===== config.mk =====
export PLATFORM = ihp-sg13g2
export DESIGN_NAME = pc_unit
export DESIGN_NICKNAME = d
export VERILOG_FILES = /design/src/rtl/riscv_pkg.sv /design/src/rtl/ras_stack.sv /design/src/rtl/pc_unit.sv
export SDC_FILE = /design/constraint.sdc
export NUM_CORES = 1
export LEC_CHECK = 0
export ABC_AREA = 1
export BUFFER_PORTS_ARGS = -buffer_cell sg13g2_buf_2
export CORE_ASPECT_RATIO = 1.25
export CORE_MARGIN = 17
export CORE_UTILIZATION = 58
export CTS_BUF_LIST = sg13g2_buf_8 sg13g2_buf_16
export CTS_CLUSTER_SIZE = 4
export DETAILED_ROUTE_END_ITERATION = 8
export PLACE_DENSITY_LB_ADDON = 0.25
export SETUP_SLACK_MARGIN = 0.15
export SYNTH_ARGS = -nofsm -noshare
export SYNTH_HDL_FRONTEND = slang
export SYNTH_SLANG_ARGS = --single-unit
export TNS_END_PERCENT = 5

===== constraint.sdc =====
create_clock -name clk -period 7.48 [get_ports clk]
set_input_delay 2.244 -clock clk [delete_from_list [all_inputs] [get_ports clk]]
set_output_delay 2.244 -clock clk [all_outputs]
set_load 0.03 [all_outputs]

===== src/rtl/riscv_pkg.sv =====
// Shared definitions for the RISC-V front end: next-PC mode encodings,
// the sequential instruction increment and the instruction alignment mask.
package riscv_pkg;

   typedef enum logic [1:0] {
      PC_SRC_SEQ = 2'b00,   // outpc + 4
      PC_SRC_REL = 2'b01,   // outpc + imm
      PC_SRC_IND = 2'b10,   // (rs1 + imm) with bit 0 cleared
      PC_SRC_RET = 2'b11    // predicted return from the RAS
   } pc_src_e;

   // Byte distance between consecutive instructions.
   localparam int unsigned INSN_BYTES = 4;

   // Low PC bits that must be zero for a legal fetch target.
   localparam logic [1:0] IALIGN_MASK = 2'b11;

endpackage


===== src/rtl/ras_stack.sv =====
// Circular return-address stack. A push beyond capacity silently overwrites
// the oldest entry. top always shows entry[ptr], even when the stack is empty.
module ras_stack #(
   parameter int XLEN      = 32,
   parameter int RAS_DEPTH = 4
) (
   input  logic            clk,
   input  logic            rst_n,
   input  logic            push,
   input  logic            pop,
   input  logic [XLEN-1:0] wdata,
   output logic [XLEN-1:0] top,
   output logic            empty,
   output logic            full
);

   localparam int PW = $clog2(RAS_DEPTH);
   localparam int CW = $clog2(RAS_DEPTH + 1);

   logic [XLEN-1:0] entries_q [RAS_DEPTH];
   logic [XLEN-1:0] entries_d [RAS_DEPTH];
   logic [PW-1:0]   ptr_q, ptr_d;
   logic [CW-1:0]   count_q, count_d;
   logic [PW-1:0]   wptr;
   logic            do_push, do_pop, do_ovw;

   assign empty = (count_q == '0);
   assign full  = (count_q == CW'(RAS_DEPTH));
   assign top   = entries_q[ptr_q];
   assign wptr  = ptr_q + PW'(1);

   // Push+pop on a non-empty stack replaces the top in place.
   // On an empty stack the same request behaves as a plain push.
   assign do_push = push && (!pop || empty);
   assign do_pop  = pop && !push && !empty;
   assign do_ovw  = push && pop && !empty;

   // Next-state computation for pointer, occupancy and storage.
   always_comb begin
      entries_d = entries_q;
      ptr_d     = ptr_q;
      count_d   = count_q;
      if (do_push) begin
         entries_d[wptr] = wdata;
         ptr_d           = wptr;
         if (!full) count_d = count_q + CW'(1);
      end else if (do_pop) begin
         ptr_d   = ptr_q - PW'(1);
         count_d = count_q - CW'(1);
      end else if (do_ovw) begin
         entries_d[ptr_q] = wdata;
      end
   end

   // State registers; reset empties the stack and zeroes every entry.
   always_ff @(posedge clk or negedge rst_n) begin
      if (!rst_n) begin
         ptr_q   <= '0;
         count_q <= '0;
         for (int i = 0; i < RAS_DEPTH; i++) entries_q[i] <= '0;
      end else begin
         ptr_q     <= ptr_d;
         count_q   <= count_d;
         entries_q <= entries_d;
      end
   end

endmodule


===== src/rtl/pc_unit.sv =====
// Program-counter unit: next-PC selection, trap redirect, misaligned-target
// rejection and a return-address stack for call/return prediction.
module pc_unit
   import riscv_pkg::*;
#(
   parameter int              XLEN         = 32,
   parameter logic [XLEN-1:0] RESET_VECTOR = '0,
   parameter int              RAS_DEPTH    = 4
) (
   input  logic            clk,
   input  logic            asyncreset,
   input  logic            load,
   input  logic [1:0]      pc_src,
   input  logic [XLEN-1:0] imm,
   input  logic [XLEN-1:0] rs1,
   input  logic            trap_valid,
   input  logic [XLEN-1:0] trap_vector,
   input  logic            ras_push,
   input  logic            ras_pop,
   output logic [XLEN-1:0] outpc,
   output logic [XLEN-1:0] pc_plus4,
   output logic            misalign,
   output logic [XLEN-1:0] ras_top,
   output logic            ras_empty,
   output logic            ras_full
);

   logic [XLEN-1:0] pc_q, pc_d;
   logic            misalign_q, misalign_d;
   logic [XLEN-1:0] target;
   logic [XLEN-1:0] ind_sum;
   logic            target_bad;
   logic            accept;

   assign outpc    = pc_q;
   assign misalign = misalign_q;
   assign pc_plus4 = pc_q + XLEN'(INSN_BYTES);
   assign ind_sum  = rs1 + imm;

   // Candidate next PC for the selected mode; all sums wrap modulo 2^XLEN.
   always_comb begin
      target = pc_plus4;
      case (pc_src_e'(pc_src))
         PC_SRC_SEQ: target = pc_plus4;
         PC_SRC_REL: target = pc_q + imm;
         PC_SRC_IND: target = {ind_sum[XLEN-1:1], 1'b0};
         PC_SRC_RET: target = ras_empty ? pc_plus4 : ras_top;
         default:    target = pc_plus4;
      endcase
   end

   assign target_bad = |(target[1:0] & IALIGN_MASK);

   // A step is taken only with no trap, load high and an aligned target;
   // RAS updates ride on exactly that condition.
   assign accept = !trap_valid && load && !target_bad;

   // Priority: trap, then hold, then reject misaligned, then advance.
   always_comb begin
      pc_d       = pc_q;
      misalign_d = 1'b0;
      if (trap_valid) begin
         pc_d = trap_vector & ~XLEN'(IALIGN_MASK);
      end else if (!load) begin
         pc_d = pc_q;
      end else if (target_bad) begin
         misalign_d = 1'b1;
      end else begin
         pc_d = target;
      end
   end

   // PC and misalign pulse registers.
   always_ff @(posedge clk or negedge asyncreset) begin
      if (!asyncreset) begin
         pc_q       <= RESET_VECTOR;
         misalign_q <= 1'b0;
      end else begin
         pc_q       <= pc_d;
         misalign_q <= misalign_d;
      end
   end

   ras_stack #(
      .XLEN      (XLEN),
      .RAS_DEPTH (RAS_DEPTH)
   ) u_ras (
      .clk   (clk),
      .rst_n (asyncreset),
      .push  (ras_push && accept),
      .pop   (ras_pop && accept),
      .wdata (pc_plus4),
      .top   (ras_top),
      .empty (ras_empty),
      .full  (ras_full)
   );

endmodule


Word level (Yosys, flattened, before mapping)
Cells that the tools add are included.
Operators by class
  add/subtract/negate cells: 7
  order comparisons: 4
  equality and inequality tests: 7
  mux-type cells: 25
  bitwise logic cells: 2
  reductions and logical operators: 26
Operator list (number)
  128-bit two-way mux: 3
  128-bit bitwise mux: 2
  32-bit two-way mux: 8
  32-bit demux with 2-bit select: 2
  32-bit one-hot mux with 4 select lines: 1
  32-bit adder: 2
  32-bit binary-select mux with 2-bit select: 1
  32-bit by 3-bit adder with 32-bit output, second input constant: 1
  1-bit logical AND: 11
  3-bit two-way mux: 3
  3-bit greater-or-equal comparator, second input constant: 2
  3-bit by 1-bit less-than comparator with 1-bit output, second input constant: 2
  2-bit inverter with 3-bit output: 2
  2-bit AND reduction: 3
  2-bit nonzero test: 3
  1-bit zero test: 5
  2-bit equality test, second input constant: 2
  2-bit two-way mux: 2
  2-bit != test, second input constant: 2
  3-bit by 1-bit adder with 3-bit output, second input constant: 1
  3-bit equality test, second input constant: 1
  3-bit zero test: 1
  1-bit two-way mux: 3
  3-bit by 1-bit subtractor with 3-bit output, second input constant: 1
  other kinds (7): 7
Storage, ports and cells
  bits in registers: 166

Logic depth before layout (Yosys ltp)
  word-level depth: 15
  depth in mapped cells: 46

Modules after synthesis
A second synthesis with hierarchy kept.
Unflattened totals
  cell total of the unflattened synthesis: 1623
  area, all modules: 21291.2 µm²
By module, submodules not included
  ras_stack: times used 1, cells an instance 613, area each 11148.9 µm², sequential area each 6515.5 µm²
  pc_unit: times used 1, cells an instance 1010, area each 10142.3 µm², sequential area each 1616.6 µm²

Least setup slack after synthesis
OpenSTA, ideal clock, no wires.
  path type: flip-flop to output port
  start: reg pc_q[2], in the netlist outpc[2]
  end: out pc_plus4[31]
  arrival time: 2881 ps
  required time: 5236 ps
  setup slack: 2355 ps
  cell stages (with the launch flop): 43
  buffers on the path: 1
  path through: dfrbpq_1 buf_16 nand2_2 nor3_2 nand2_2 nor2_2 inv_2 nor2_2 inv_1 nor3_2 nand2_2 nor2_2 inv_1 nor2_2 inv_2 nor3_2 nand2_2 nor2_2 (+7 left out) nor2_2 inv_2 nor2_2 inv_2 nor2_2 inv_2 nor2_2 inv_2 nor2_2 inv_2 nor2_2 inv_2 nor2_2 nand2_2 nor2_2 nand2_2 xor2_1 inv_4
On the way
  cells in the longest elaborated chain, start to end: 1
RTL lines
  start, declared: RTL line pc_unit.sv:28  | logic [XLEN-1:0] pc_q, pc_d;
  start signal, assigned: RTL line pc_unit.sv:79  | pc_q <= pc_d;
  32-bit by 3-bit adder with 32-bit output: RTL line pc_unit.sv:37  | assign pc_plus4 = pc_q + XLEN'(INSN_BYTES);
  end, declared: RTL line pc_unit.sv:21  | output logic [XLEN-1:0] pc_plus4,
Every way passes these cells.

Worst setup path after layout
  start: reg pc_q[3], in the netlist outpc[3]
  end: out pc_plus4[31]
The elaborated chain is that of the path after synthesis.

==> flow_summary.toml <==
[run_status]
run_status = "complete, but fails checks"
violations = "max-fanout violations"

[routing]
wl_per_cell_um = 24.7
routed_wl_um = 48900
ant_nets = 0
wl_metal3_um = 21900
first_iter_violations = 903
via_per_inst = 6.03
first_pass_iters = 4
vias = 11900
drc = 0
wl_metal4_um = 3010
wl_metal2_um = 23900

[layout]
nNetsFinal = 2080
final_cell_mix = "nand2_1, inv_1, buf_2"
drive_gt1_share_pct = 15.2
antenna_cells = 0
seqCellArea_sq_mm = 0.00813
syn_to_final_growth_pct = 17.1
final_common_cell = "nand2_1"
fillers = 1770
multiInputGateArea_sq_mm = 0.0108

[pwr]
power_frac_comb_pct = 34.2
p_sw_share_pct = 33.7
ir_drop_v = 0.00304
switchingPower_mw = 1.42
powerDensity_mw_per_mm2 = 173
clockPowerShare_pct = 22.4
p_int_mw = 2.79
p_leak_nw = 813
seqPwrFrac_pct = 43.4
power.total_mw = 4.21

[clock_network]
cts_resized = 0
clk_latency_ns = 0.38
hold_buffers = 0
clockRootBuffer = "buf_8"
cts_sinks = 166
postCtsSetupBuffers = 0
cts_max_path_buffers = 3
path_clk_slew_ns = 0.03
cts-htree-levels = 5
cts_tree = "built"
numCtsBuffers = 49

[yosys]
yosysSeqAreaShare_pct = 39.2
synthCells = 1682
syn_area_per_cell_sq_um = 12.3
synthesis.nets = 1786
ys_ff_latch = 166
dominantRegCellSynth = "dfrbpq_1"
synth_area_leaders = "dfrbpq_1, nand2_1, a21oi_1"
yosysUniqueCellTypes = 29
yosysWarnings = 1
synth_area_sq_mm = 0.0207
yosysTopAreaCell = "dfrbpq_1"
synth_top_area_share_pct = 39.2

[worst_setup_path]
cp-start-kind = "register"
critical_path.slowest_cell = "xor2_1"
reg2reg_slack_ns = 3.89
critPathLaunch = "outpc[3]"
r2r-start = "u_ras.ptr_q[0]"
cp_max_fo = 6
crit_top_cell = "nor2_2"
critical_path_arrival_ns = 3.66
end_kind = "output port"
critPathKind = "reg2out"
worst_ep_required_time_ns = 5.24
r2r_cells = 23
r2r-end = "u_ras.entries_q[42]"
critical_path.max_stage_delay_ns = 0.27

[floorplan]
core.rowCount = 55
die_x_um = 203
tapCellCount = 0
dieArea_sq_mm = 0.0499
io-pin-count = 203
die_y_um = 245
initial_core_util_pct = 59.2
core-area_sq_mm = 0.0350

[sta]
setup_viol_count_final = 0
rsz0062_at_grt = "no"
drv_slew = 0
max_freq_ghz = 0.169
finalCriticalPeriod_ns = 5.90
worst_clock_skew_ns = 0.0131
fin_setup_tns_ns = 0
period_share_pct = 78.9
relSlewSlack_pct = 82.8
drv_fanout = 1
final-hold-violation-count = 0
whs_ns = 0.288
worst_slew_pin_slew_ns = 0.431

[grt]
grt_pass1_wl_um = 75200
antenna_found_initial = 0
grt_util_all_layers_pct = 12.8
grt_pass1_vias = 11500
grt_overflow = 0
grt_max_degree = 17

[worst_hold_path]
hold_depth = 2
hold-path-endpoint = "u_ras.entries_q[73]"
hold_class = "reg2reg"
min_from = "u_ras.entries_q[73]"

[placed_design]
gp_congestion = 0.557
port_buffers = 200
dpl.hpwl_um = 39600

[flow_run]
max-cap-violations = 0
==> stage by stage <==
step / std cells / cell area [sq um] / util, % / setup slack [ns]
3_3_place_gp: 1925 / 22800 / 65.0 / 2.06
5_1_grt: 1980 / 24300 / 69.4 / 1.20
6_report: 1980 / 24300 / 69.4 / 1.58
4_1_cts: 1980 / 24300 / 69.4 / 1.56
3_5_place_dp: 1925 / 22800 / 65.0 / 1.96
2_1_floorplan: 1682 / 20700 / - / 2.36
==> cell usage after synthesis (17+ instances only) <==
cell      number
dfrbpq_1     166
inv_1        200
a22oi_1       32
buf_1         70
o21ai_1      170
nand2_1      440
nand3_1       90
nand2b_1      34
a21oi_1      176
xnor2_1       23
nor2_2        17
nand3b_1      35
nor2_1       125
==> worst max-delay path: cells and delay by family (launching register included) <==
kind	cells	cell delay, ns
XOR/XNOR	1	0.27
flip-flops	1	0.26
AND/OR/NAND/NOR	25	1.91
buffers and inverters	16	0.80
==> power by group through the flow <==
stage	Sequential (mW)	Combinational, mW	Clock (mW)
floorplan	1.82	0.919	0
global placement	1.82	1.39	0
detailed placement	1.83	1.42	0
CTS	1.82	1.43	0.944
global route	1.85	1.58	0.989
finish	1.83	1.44	0.943
==> kinds of logic (layout without fill, tap and decap cells) <==
group	after synthesis	after routing	synth area share, %
multiplexers	12	12	1.05
flip-flops	166	166	39.2
AO/OA/AOI/OAI	395	395	18.0
XOR/XNOR	30	30	2.10
buffers and inverters	290	588	8.95
AND/OR/NAND/NOR	789	789	30.7
==> how the worst max path moves through the flow <==
stage | endpoint | slack, ns | depth (start not counted)
3_5_place_dp | pc_plus4[31] | 1.96 | 42
3_3_place_gp | pc_plus4[31] | 2.06 | 42
2_1_floorplan | pc_plus4[31] | 2.36 | 42
4_1_cts | pc_plus4[31] | 1.56 | 42
5_1_grt | pc_plus4[31] | 1.20 | 42
6_report | pc_plus4[31] | 1.58 | 42
==> registers in the layout, indices dropped and copies added (netlist names) <==
signal           cells
misalign             1
outpc               32
u_ras.count_q        3
u_ras.entries_q    128
u_ras.ptr_q          2
==> final cells by class <==
class,count,share of cell area (%)
clock inverters,6,0.134
repair buffers,319,11.0
flip-flops and latches,166,33.5
inverters,214,4.91
multi-input cells,1226,44.3
clock buffers,49,6.19
==> routing by layer <==
layer / up-vias / GRT usage [%] / share of wire, %
Metal1: 6176 / - / -
Metal4: 4 / 0.761 / 6.2
Metal2: 5312 / 31.2 / 49
Metal5: - / 0 / 0.10
Metal3: 450 / 20.6 / 45
No activity file was read; power rests on OpenSTA's default activity.
